### src/rtl/lab3_pkg.sv
// Shared types and constants for the Lab3 z-stream deserializer.
package lab3_pkg;

    // Output-port holding state: EMPTY has no unconsumed word, FULL holds one.
    typedef enum logic {
        OUT_EMPTY = 1'b0,
        OUT_FULL  = 1'b1
    } out_state_t;

    localparam int LAB3_WIDTH_DEFAULT = 8;

endpackage : lab3_pkg

### src/rtl/lab3_popcount.sv
// Combinational ones counter: WIDTH-bit input to CW-bit population count.
module lab3_popcount #(
    parameter int WIDTH = 8,
    parameter int CW    = $clog2(WIDTH + 1)
) (
    input  logic [WIDTH-1:0] bits,
    output logic [CW-1:0]    count
);

    // Sum every bit; CW is wide enough to hold WIDTH without truncation.
    always_comb begin
        count = '0;
        for (int i = 0; i < WIDTH; i++) begin
            count = count + CW'(bits[i]);
        end
    end

endmodule : lab3_popcount

### src/rtl/lab3_z_deserializer.sv
// Deserializer for the Lab3 Mealy detector's serial z output.
// Collects WIDTH bits MSB-first and offers each word on a valid/ready port
// together with its ones count. A sticky overflow flag records dropped words.
// Optional feature: define LAB3_DESER_PARITY_EN to add the word_parity output.
//
// Output FSM:
//   state     | meaning
//   ----------+-----------------------------------------------------------
//   OUT_EMPTY | no unconsumed word; word_valid low, word_ready ignored
//   OUT_FULL  | word_out holds a word awaiting word_ready
module lab3_z_deserializer
    import lab3_pkg::*;
#(
    parameter int WIDTH = LAB3_WIDTH_DEFAULT,
    parameter int CW    = $clog2(WIDTH + 1)
) (
    input  logic             clock,
    input  logic             reset,
    input  logic             z_in,
    input  logic             z_valid,
    input  logic             clear,
    output logic [WIDTH-1:0] word_out,
    output logic             word_valid,
    input  logic             word_ready,
    output logic [CW-1:0]    ones_count,
`ifdef LAB3_DESER_PARITY_EN
    output logic             word_parity,
`endif
    output logic             overflow
);

    localparam int BW = $clog2(WIDTH);
    localparam logic [BW-1:0] BCNT_LAST = BW'(WIDTH - 1);

    // Only WIDTH-1 history bits are ever observable: the oldest bit of a
    // full WIDTH-bit shift register would be shifted out on the completing
    // edge, so it is not stored.
    logic [WIDTH-2:0] shreg;
    logic [BW-1:0]    bcnt;
    logic [WIDTH-1:0] new_word;
    logic [CW-1:0]    new_count;
    logic             word_done;
    out_state_t       state;

    assign new_word   = {shreg, z_in};
    assign word_done  = z_valid && !clear && (bcnt == BCNT_LAST);
    assign word_valid = (state == OUT_FULL);

    lab3_popcount #(
        .WIDTH (WIDTH),
        .CW    (CW)
    ) u_popcount (
        .bits  (new_word),
        .count (new_count)
    );

    // Collector: shift in one bit per qualified clock, wrap the bit counter
    // after the WIDTH-th bit. clear discards any partial word.
    always_ff @(posedge clock or negedge reset) begin
        if (!reset) begin
            shreg <= '0;
            bcnt  <= '0;
        end else if (clear) begin
            shreg <= '0;
            bcnt  <= '0;
        end else if (z_valid) begin
            shreg <= new_word[WIDTH-2:0];
            bcnt  <= (bcnt == BCNT_LAST) ? '0 : bcnt + BW'(1);
        end
    end

    // Output FSM with registered word, count, parity and sticky overflow.
    always_ff @(posedge clock or negedge reset) begin
        if (!reset) begin
            state       <= OUT_EMPTY;
            word_out    <= '0;
            ones_count  <= '0;
            overflow    <= 1'b0;
`ifdef LAB3_DESER_PARITY_EN
            word_parity <= 1'b0;
`endif
        end else if (clear) begin
            // The held word stays visible on word_out but is no longer valid.
            state    <= OUT_EMPTY;
            overflow <= 1'b0;
        end else begin
            case (state)
                OUT_EMPTY: begin
                    if (word_done) begin
                        word_out    <= new_word;
                        ones_count  <= new_count;
`ifdef LAB3_DESER_PARITY_EN
                        word_parity <= ^new_word;
`endif
                        state       <= OUT_FULL;
                    end
                end
                OUT_FULL: begin
                    if (word_ready) begin
                        if (word_done) begin
                            // Back-to-back: consume and reload in one edge.
                            word_out    <= new_word;
                            ones_count  <= new_count;
`ifdef LAB3_DESER_PARITY_EN
                            word_parity <= ^new_word;
`endif
                        end else begin
                            state <= OUT_EMPTY;
                        end
                    end else if (word_done) begin
                        // Consumer stalled too long: keep the held word.
                        overflow <= 1'b1;
                    end
                end
                default: state <= OUT_EMPTY;
            endcase
        end
    end

endmodule : lab3_z_deserializer
### config.mk
export PLATFORM = asap7
export DESIGN_NAME = lab3_z_deserializer
export DESIGN_NICKNAME = d
export VERILOG_FILES = /design/src/rtl/lab3_pkg.sv /design/src/rtl/lab3_popcount.sv /design/src/rtl/lab3_z_deserializer.sv
export SDC_FILE = /design/constraint.sdc
export NUM_CORES = 1
export LEC_CHECK = 0
export ABC_AREA = 1
export BUFFER_PORTS_ARGS = -buffer_cell BUFx2_ASAP7_75t_R
export CAP_MARGIN = 20
export CORE_ASPECT_RATIO = 1.4
export CORE_MARGIN = 0.75
export CORE_UTILIZATION = 43
export CORNER = BC
export CTS_BUF_LIST = BUFx4_ASAP7_75t_R BUFx8_ASAP7_75t_R
export DETAILED_ROUTE_END_ITERATION = 7
export GPL_TIMING_DRIVEN = 0
export MAX_ROUTING_LAYER = M5
export PLACE_DENSITY = 0.71
export SYNTH_ARGS = -nofsm -noshare
export SYNTH_HDL_FRONTEND = slang
export SYNTH_HIERARCHICAL = 1
export SYNTH_MINIMUM_KEEP_SIZE = 0
export SYNTH_SLANG_ARGS = --single-unit
### constraint.sdc
# times in ps, capacitances in fF
create_clock -name clock -period 400 [get_ports clock]
set_clock_uncertainty 20 [all_clocks]
set_input_delay 120 -clock clock [delete_from_list [all_inputs] [get_ports clock]]
set_output_delay 120 -clock clock [all_outputs]
set_load 2 [all_outputs]
==> summary.md, run 1 <==
| Metric | Value |
|---|---|
| Status | `complete, no violations` |
| Synthesized cell area | `23.6 sq um` |
| Final Critical Period | `380 ps` |
| Pins Over Slew Limit | `0` |
| Detailed-route via count | `1246` |
| Slew at the pin closest to its max-slew limit | `81.4 ps` |
| Xor-xnor portion of the synthesized cell area | `0.0142` |
| Initial Util | `0.440` |
| Clock network fraction of total power | `0.342` |
| DRT Pass-1 Iters | `2` |
| Root Buffer | `BUFx4` |
| GPL Wtd Cong | `0.491` |
| Pre-CTS setup slack | `-53.2 ps` |
| Largest family of logic cells by synthesized area | `simple AND/OR/NAND/NOR gates` |
| Row cnt | `32` |
| Synth top area share | `0.385` |
| Clock tree buffer depth | `2` |
| Area share of fa/ha/maj cells after synthesis | `0.0346` |
| Setup violators final | `0` |
| Post-CTS Resized | `0` |
| Ys Warns | `33` |
| Fin util | `0.532` |
| CP max FO | `3` |
| Main synth FF type | `DFFASRHQNx1` |
| Switching pwr | `53.6 uW` |
| Crit path DAT | `388 ps` |
| Die Y | `10.3 um` |
| Worst path bufs/invs | `6` |
| Complex-gate fraction of the synthesized area | `0.132` |
| Top cells by area, synth | `DFFASRHQNx1 (39%), NAND3x2 (14%), NAND2x2 (7.4%)` |
| Synth async-reset ratio | `1.00` |
| Iteration-0 DRC Markers | `16` |
| Post-synthesis sequential area ratio | `0.385` |
| Pin count of the biggest net entering global routing | `25` |
| Hold Vio Cnt, Final | `0` |
| Static leakage | `0.0153 uW` |
| Clock latency on the worst-skew pair | `41 ps` |
| Simple-Gate Fraction of Synth Area | `0.292` |
| Synth Instances | `141` |
| Gate power share | `0.213` |
| H-tree levels | `1` |
| Synthesis-to-layout area growth | `20.7%` |
| Peak supply drop | `0.00157 V` |
| Hold Buf Count CTS | `0` |
| Worst Hold Class | `reg -> reg` |
| Io pins | `20` |
| Port bufs | `19` |
| Final ANT Viol Nets | `0` |
| Sw Ratio | `0.375` |
| Worst Setup End Kind | `register` |
| Setup WS post-layout | `19.6 ps` |
| Synth cell count leaders | `INVx1 (27), DFFASRHQNx1 (24), OAI21x1 (15), NAND2x2 (12), NAND3x2 (11)` |
| Synth area leader | `DFFASRHQNx1` |
| Worst path top cell family by delay | `adder cells` |
| Die area | `79.7 sq um` |
| Total global routing overflow | `0` |
| WL M2 | `113 um` |
| Crit-path slowest cell | `FAx1` |
| Crit path required time | `407 ps` |
| Internal power | `89.2 uW` |
| CP startpoint kind | `primary input` |
| Width of the chip | `7.76 um` |
| Final Cycle Share | `0.951` |
| Avg Cell Area, Syn | `0.168 sq um` |
| Clock transition at path regs | `20 ps` |
| Count of cell types in the netlist | `23` |
| Slew headroom | `0.746` |
| DR top layer | `M5` |
| Critical path cell sequence | `BUFx2 > INVx8 > FAx1 > INVx1 > FAx1 > INVx1 > FAx1 > FAx1 > BUFx3 > INVx2 > NAND3x1 > OAI21x1 > NAND3x2 > NAND2x2` |
| Final HPWL DP | `248 um` |
| CTS tree | `done` |
| Power Dens Cells | `5010 nW/um^2` |
| Total GRT Usage | `0.0724` |
| Sink Count | `24` |
| Routed WL | `315 um` |
| Reg power frac | `0.445` |
| Via-to-Cell Ratio | `4.92` |
| First-pass GRT wire length | `562 um` |
| # DRC | `0` |
| Vias in the first global route | `1245` |
| Core Box Area | `53.7 sq um` |
| Crit path top cell by count | `FAx1` |
| RSZ-0062 raised after global routing | `no` |
| CTS Buf Count | `3` |
| DR WL M4 | `10 um` |
| M3 WL | `180 um` |
| Fmax | `2630 MHz` |
| Synthesis-stage register bit count | `24` |
| Share of cells above drive strength 1 | `0.402` |
| Total Nets Final | `200` |
| Wire per inst | `1.25 um` |
| Max Cap Viol | `0` |
| Most common cell in the netlist | `INVx1` |
| Crit-path max cell delay | `42 ps` |
| N_diodes | `0` |
| Crit Path Class | `in -> reg` |
[cell families after synthesis]
kind of cell             Yosys count
AND/OR/NAND/NOR                   40
other                              1
buffers and inverters             44
adder cells (fa/ha/maj)            4
AO/OA/AOI/OAI                     26
XOR/XNOR                           2
flip-flops                        24
[stage by stage]
step           hold WS (ps)  power (uW)  instance area, sq um  instances  setup TNS, ps
3_5_place_dp           20.7        94.8                  28.0        247           -188
2_1_floorplan          17.8        88.4                  24.7        164          -25.0
5_1_grt                21.8         149                  28.5        253              0
3_3_place_gp           20.0        94.5                  28.0        247           -168
4_1_cts                20.8         143                  28.4        252          -8.14
6_report               20.3         143                  28.5        253              0
[area by class of cell]
cell class                      instances  area (sq um)
Fill cell                             276          25.1
Multi-Input combinational cell         72          11.2
Sequential cell                        24          9.10
Inverter                               39          2.45
Tap cell                               64          1.87
Timing Repair Buffer                   21          1.56
Tie cell                               24          1.05
Buffer                                  5         0.962
Clock buffer                            3         0.306
Clock inverter                          1        0.0729
[what timing repair did]
| action | CTS | global route |
|---|---|---|
| setup endpoints to repair | 3 | 3 |
| cloned | 0 | 0 |
| setup buffers | 1 | 1 |
| hold endpoints to repair | 0 | 0 |
| pin swaps | 2 | 1 |
[flip-flops by register name, indices dropped and copies added, names as in the netlist]
| name | cells |
|---|---|
| bcnt | 3 |
| ones_count | 4 |
| overflow | 1 |
| shreg | 7 |
| word_out | 8 |
| word_valid | 1 |
[layout by cell type, fill, tap and decap left out, drive strengths merged]
| master | netlist | layout |
|---|---|---|
| AND2 | 3 | 3 |
| AO21 | 1 | 1 |
| AO22 | 7 | 7 |
| AO32 | 1 | 1 |
| BUF | 5 | 29 |
| DFFASRHQN | 24 | 24 |
| FA | 4 | 4 |
| INV | 39 | 40 |
| NAND2 | 17 | 17 |
| NAND3 | 14 | 14 |
| NOR2 | 6 | 6 |
| OA21 | 1 | 1 |
| OAI21 | 15 | 15 |
| OAI22 | 1 | 1 |
| TIEHI | 1 | 24 |
| XOR2 | 2 | 2 |
[power by group through the flow]
stage / registers, uW / logic, uW / clock network, uW
after floorplan: 65.1 / 23.3 / 0
after global placement: 65.3 / 29.2 / 0
after detailed placement: 65.4 / 29.5 / 0
after CTS: 63.6 / 29.9 / 49.9
after global routing: 63.8 / 32.1 / 53.0
final: 63.6 / 30.4 / 48.8
[layer usage]
layer	vias to the layer above	global-route usage
M2	711	0.115
M4	19	0.0123
M3	35	0.121
M6	0	-
M5	0	0.0200
M1	481	-
M7	-	-
[final timing paths]
kind / start / to / slack (ps) / cells after the start
worst max-delay path: z_in / ones_count[2]$_DFFE_PN0P_ / 20 / 14
worst min-delay path: overflow$_DFFE_PN0P_ / overflow$_DFFE_PN0P_ / 20 / 1
worst max register to register: shreg[2]$_DFFE_PN0P_ / ones_count[2]$_DFFE_PN0P_ / 48 / 14
worst min register to register: overflow$_DFFE_PN0P_ / overflow$_DFFE_PN0P_ / 20 / 1
max in group asynchronous: reset / word_out[4]$_DFFE_PN0P_ / 275 / 1
min in group asynchronous: reset / ones_count[0]$_DFFE_PN0P_ / 69 / 1
No activity file was read; power rests on OpenSTA's default activity.
==> inputs of run 2 (changes only) <==
- CORE_MARGIN: 0.75 -> 2
- CTS_CLUSTER_SIZE: default -> 8
- PLACE_DENSITY: 0.71 -> 0.66
==> summary.md, run 2 (synthesized netlist as in run 1, its figures left out) <==
| Metric | Value |
|---|---|
| Io pins | `20 (unchanged)` |
| Width of the chip | `10.3 um (+32%)` |
| Fmax | `2620 MHz (-0.18%)` |
| Die area | `131 sq um (+64%)` |
| Fin util | `0.546 (+0.0146)` |
| Pins Over Slew Limit | `0 (unchanged)` |
| Via-to-Cell Ratio | `4.86 (-1.4%)` |
| Dpl cells | `245 (-0.81%)` |
| Detailed-route via count | `1214 (-2.6%)` |
| Routed WL | `327 um (+3.8%)` |
| DRT Pass-1 Iters | `3 (+1)` |
| DR WL M4 | `22 um (+120%)` |
| CP max FO | `3 (unchanged)` |
| Largest register FFs | `8 (unchanged)` |
| Post-CTS Resized | `0 (unchanged)` |
| Slew headroom | `0.742 (-0.00345)` |
| Crit path from | `z_in` |
| Cell count of the worst reg-to-reg path | `14 (unchanged)` |
| Largest registers | `word_out (8), shreg (7), ones_count (4)` |
| R2R Path Start | `shreg[2]$_DFFE_PN0P_` |
| M3 WL | `184 um (+2.2%)` |
| Hold_ws | `19.9 ps (-0.346 ps)` |
| Final ANT Viol Nets | `0 (unchanged)` |
| Final Cycle Share | `0.953 (+0.00168)` |
| Worst Setup End Kind | `register` |
| # DRC | `0 (unchanged)` |
| Share of cells above drive strength 1 | `0.399 (-0.00318)` |
| Vias in the first global route | `1250 (+0.40%)` |
| Commonest non-fill, non-tap cell in the layout | `INVx1` |
| Non-filler cells, final | `250 (-1.2%)` |
| Max Cap Viol | `0 (unchanged)` |
| Hold Vio Cnt, Final | `0 (unchanged)` |
| Total global routing overflow | `0 (unchanged)` |
| Sink Count | `24 (unchanged)` |
| Peak supply drop | `0.00168 V (+7.1%)` |
| Final TNS setup | `0 ps (unchanged)` |
| Power Dens Cells | `4860 nW/um^2 (-2.9%)` |
| CP startpoint kind | `primary input` |
| Biggest register | `word_out` |
| Initial Util | `0.454 (+0.0142)` |
| Crit path required time | `407 ps (about the same)` |
| Row cnt | `31 (-3.1%)` |
| WL M2 | `110 um (-2.7%)` |
| Flop2flop setup slack | `49 ps (about the same)` |
| N_diodes | `0 (unchanged)` |
| Pin count of the biggest net entering global routing | `25 (unchanged)` |
| CP endpoint | `ones_count[2]$_DFFE_PN0P_` |
| CTS tree | `done` |
| Most frequent cells in the layout | `INVx1 (26), DFFASRHQNx1 (24), TIEHIx1 (24)` |
| Clock latency on the worst-skew pair | `39 ps (-2 ps)` |
| Clock transition at path regs | `19 ps (about the same)` |
| Final Critical Period | `381 ps (+0.673 ps)` |
| Clock tree buffer depth | `2 (unchanged)` |
| Total Nets Final | `200 (unchanged)` |
| First-pass GRT wire length | `576 um (+2.5%)` |
| H-tree levels | `1 (unchanged)` |
| Port bufs | `19 (unchanged)` |
| CTS Buf Count | `3 (unchanged)` |
| Crit path DAT | `388 ps (about the same)` |
| Status | `complete, no violations` |
| Setup violators final | `0 (unchanged)` |
| Die Y | `12.8 um (+24%)` |
| Worst Hold Class | `reg -> reg` |
| GPL Wtd Cong | `0.542 (+10%)` |
| Static leakage | `0.0152 uW (-0.33%)` |
| Iteration-0 DRC Markers | `9 (-7)` |
| Root Buffer | `BUFx4` |
| Reg2reg end | `ones_count[2]$_DFFE_PN0P_` |
| Final HPWL DP | `284 um (+15%)` |
| Hold Buf Count CTS | `0 (unchanged)` |
| RSZ-0062 raised after global routing | `no` |
| Post-DP Area | `27.9 sq um (-0.21%)` |
| Crit Path Class | `in -> reg` |
| Core Box Area | `52.0 sq um (-3.1%)` |
| Slew at the pin closest to its max-slew limit | `82.5 ps (+1.11 ps)` |
| Total GRT Usage | `0.0428 (-0.0296)` |
| Wire per inst | `1.31 um (+5.1%)` |
| Buffer count from post-CTS setup fixing | `2 (+1)` |
| Final Instance Area | `28.4 sq um (-0.46%)` |
| Synthesis-to-layout area growth | `20.2%` |
## run 2: cell count changes in the layout (fill, tap and decap cells not counted), sizes merged
| cell | before | now |
|---|---|---|
| INV | 40 | 39 |
## run 2: worst min path at each step
stage / startpoint / end / slack (ps) / depth (start not counted)
2_1_floorplan: overflow$_DFFE_PN0P_ / overflow$_DFFE_PN0P_ / 18 / 1
3_3_place_gp: overflow$_DFFE_PN0P_ / overflow$_DFFE_PN0P_ / 20 / 1
3_5_place_dp: overflow$_DFFE_PN0P_ / overflow$_DFFE_PN0P_ / 20 / 1
4_1_cts: overflow$_DFFE_PN0P_ / overflow$_DFFE_PN0P_ / 20 / 1
5_1_grt: overflow$_DFFE_PN0P_ / overflow$_DFFE_PN0P_ / 21 / 1
6_report: overflow$_DFFE_PN0P_ / overflow$_DFFE_PN0P_ / 20 / 1
## run 2: power by group
group / switching (uW) / internal, uW
combinational: 18.7 / 11.8
clock: 25.5 / 18.2
sequential: 5.79 / 58.1
## run 2: worst max-delay path: stages
cell,delay [ps]
BUFx2,20
INVx8,6
FAx1,41
INVx1,14
FAx1,36
INVx1,14
FAx1,26
FAx1,34
BUFx3,21
INVx2,7
NAND3x1,11
OAI21x1,18
NAND3x2,10
NAND2x2,9
## run 2: area by class of cell
type	count	area, sq um
fillers	252	23.6
inverters	39	2.45
clock buffers	3	0.306
flip-flops and latches	24	9.10
multi-input cells	72	11.2
well taps	62	1.81
repair buffers	21	1.56
tie cells	24	1.05
plain buffers	5	0.962
## run 2: metrics by stage
step / setup slack [ps] / power (uW)
after global routing: 5.64 / 144
final: 18.9 / 138
after detailed placement: -52.0 / 95.0
after global placement: -46.8 / 94.4
after floorplan: -11.3 / 88.4
after CTS: 17.9 / 139
## run 2: per-layer routing
metal  vias to the layer above  share of wire  track usage
M7                           -              0            -
M6                           0              0            -
M5                           0          0.031      0.00683
M4                          11          0.067       0.0108
M3                          45           0.56       0.0743
M2                         677           0.34       0.0659
M1                         481              -            -
==> inputs of run 3 (changes only) <==
- CELL_PAD_IN_SITES_DETAIL_PLACEMENT: default -> 1
- CELL_PAD_IN_SITES_GLOBAL_PLACEMENT: default -> 1
- PLACE_DENSITY: 0.66 -> default
- PLACE_DENSITY_LB_ADDON: default -> 0.1
==> summary.md, run 3 (synthesized netlist as in run 1, its figures left out) <==
| Metric | Value |
|---|---|
| Clock transition at path regs | `19 ps (about the same)` |
| Vias in the first global route | `1353 (+8.2%)` |
| CTS Buf Count | `3 (unchanged)` |
| RSZ-0062 raised after global routing | `no` |
| Hold_sp | `overflow$_DFFE_PN0P_` |
| M3 WL | `202 um (+9.8%)` |
| CTS tree | `done` |
| Biggest register | `word_out` |
| Internal power | `89.2 uW (+1.4%)` |
| Final HPWL DP | `303 um (+6.8%)` |
| Crit Path Class | `in -> reg` |
| Static leakage | `0.0153 uW (+0.32%)` |
| WL M2 | `125 um (+14%)` |
| DR WL M4 | `14 um (-36%)` |
| Synthesis-to-layout area growth | `20.5%` |
| Total Nets Final | `200 (unchanged)` |
| Pins Over Slew Limit | `0 (unchanged)` |
| Width of the chip | `10.3 um (unchanged)` |
| Switching pwr | `53.1 uW (+6.0%)` |
| Port bufs | `19 (unchanged)` |
| Total GRT Usage | `0.0487 (+0.00592)` |
| Hold Vio Cnt, Final | `0 (unchanged)` |
| Sink Count | `24 (unchanged)` |
| Fmax | `2610 MHz (-0.49%)` |
| Sw Ratio | `0.373 (+0.0105)` |
| Share of cells above drive strength 1 | `0.402 (+0.00318)` |
| Iteration-0 DRC Markers | `10 (+1)` |
| Depth of the worst hold-timing path | `1 (unchanged)` |
| Most frequent cells in the layout | `INVx1 (26), DFFASRHQNx1 (24), TIEHIx1 (24)` |
| Final TNS setup | `0 ps (unchanged)` |
| Pin count of the biggest net entering global routing | `25 (unchanged)` |
| R2R Path Start | `shreg[2]$_DFFE_PN0P_` |
| Pre-CTS setup slack | `-52.6 ps (-0.608 ps)` |
| Power Dens Cells | `5000 nW/um^2 (+2.8%)` |
| Wire per inst | `1.41 um (+8.1%)` |
| Largest register FFs | `8 (unchanged)` |
| Setup violators final | `0 (unchanged)` |
| Io pins | `20 (unchanged)` |
| Worst Hold Class | `reg -> reg` |
| Status | `complete, no violations` |
| Clock tree buffer depth | `2 (unchanged)` |
| Slew headroom | `0.765 (+0.0232)` |
| Final Critical Period | `383 ps (+1.88 ps)` |
| Initial Util | `0.454 (unchanged)` |
| Peak supply drop | `0.00147 V (-13%)` |
| Total global routing overflow | `0 (unchanged)` |
| Row cnt | `31 (unchanged)` |
| Detailed-route via count | `1232 (+1.5%)` |
| Max Cap Viol | `0 (unchanged)` |
| Gate power share | `0.215 (-0.006)` |
| Commonest non-fill, non-tap cell in the layout | `INVx1` |
| Pwr Total | `142 uW (+3.1%)` |
| Worst Setup End Kind | `register` |
| Cell count of the worst reg-to-reg path | `14 (unchanged)` |
| First-pass GRT wire length | `637 um (+11%)` |
| H-tree levels | `1 (unchanged)` |
| Crit path required time | `408 ps (about the same)` |
| Die Y | `12.8 um (unchanged)` |
| Flop2flop setup slack | `45 ps (-4 ps)` |
| Via-to-Cell Ratio | `4.91 (+1.1%)` |
| Hold Path End | `overflow$_DFFE_PN0P_` |
| Routed WL | `355 um (+8.6%)` |
| Clock network fraction of total power | `0.337 (+0.021)` |
| Hold Buf Count CTS | `0 (unchanged)` |
| Final Cycle Share | `0.957 (+0.00469)` |
| Die area | `131 sq um (unchanged)` |
| N_diodes | `0 (unchanged)` |
| Reg power frac | `0.448 (-0.014)` |
| # fillers | `363 (+44%)` |
| DRT Pass-1 Iters | `3 (unchanged)` |
| Final ANT Viol Nets | `0 (unchanged)` |
| Slew at the pin closest to its max-slew limit | `75.1 ps (-7.43 ps)` |
| Crit path DAT | `391 ps (+3 ps)` |
| Core Box Area | `52.0 sq um (unchanged)` |
| CP startpoint kind | `primary input` |
| GPL Wtd Cong | `0.527 (-2.8%)` |
| Reg2reg end | `ones_count[2]$_DFFE_PN0P_` |
| Largest registers | `word_out (8), shreg (7), ones_count (4)` |
| Setup WS post-layout | `17.0 ps (-1.88 ps)` |
| CP max FO | `3 (unchanged)` |
| Root Buffer | `BUFx4` |
| # DRC | `0 (unchanged)` |
| Clock latency on the worst-skew pair | `40 ps (about the same)` |
run 3: metal layers:
layer | vias to the layer above | global-route usage | share of wire
M7 | - | - | 0
M6 | 0 | - | 0
M5 | 0 | 0.0143 | 0.037
M4 | 13 | 0.00897 | 0.039
M3 | 36 | 0.0839 | 0.57
M2 | 702 | 0.0730 | 0.35
M1 | 481 | - | -
run 3: how the worst max path moves through the flow:
stage,start,end,slack [ps],cells past startpoint
floorplan,z_in,ones_count[2]$_DFFE_PN0P_,-11,12
global placement,z_in,ones_count[2]$_DFFE_PN0P_,-48,13
detailed placement,z_in,ones_count[2]$_DFFE_PN0P_,-53,13
CTS,z_in,ones_count[2]$_DFFE_PN0P_,18,14
global route,z_in,ones_count[2]$_DFFE_PN0P_,0.9,14
finish,z_in,ones_count[2]$_DFFE_PN0P_,17,14
run 3: stage by stage:
step                hold WS, ps  utilization  std cells  instance area (sq um)
floorplan                  17.8            -        164                   24.7
global placement           19.4        0.537        245                   27.9
detailed placement         20.5        0.537        245                   27.9
CTS                        20.6        0.548        251                   28.5
global route               22.1        0.548        251                   28.5
finish                     20.3        0.548        251                   28.5
run 3: final cells by class:
class	instances	area (sq um)	share of cell area
Multi-Input combinational cell	72	11.2	0.392
Sequential cell	24	9.10	0.320
Inverter	39	2.45	0.0861
Tap cell	62	1.81	0.0635
Timing Repair Buffer	21	1.56	0.0548
Tie cell	24	1.05	0.0369
Buffer	5	0.962	0.0338
Clock buffer	3	0.306	0.0108
Clock inverter	1	0.0729	0.00256
run 3: what timing repair did:
item,CTS,global route
endpoints found under the setup margin,3,0
setup buffers,2,0
gates resized for setup,0,0
run 3: power by group through the flow:
stage                     sequential [uW]  clock, uW  combinational (uW)
final                                63.8       47.9                30.6
after floorplan                      65.1          0                23.3
after CTS                            63.9       49.4                30.6
after detailed placement             65.6          0                29.5
after global placement               65.3          0                29.1
after global routing                 64.0       51.4                32.5
run 3: worst max-delay path: stages:
cell	delay [ps]
BUFx2	20
INVx8	6
FAx1	41
INVx1	14
FAx1	37
INVx1	15
FAx1	26
FAx1	35
BUFx3	21
INVx2	6
NAND3x1	10
OAI21x1	18
NAND3x2	10
NAND2x2	9
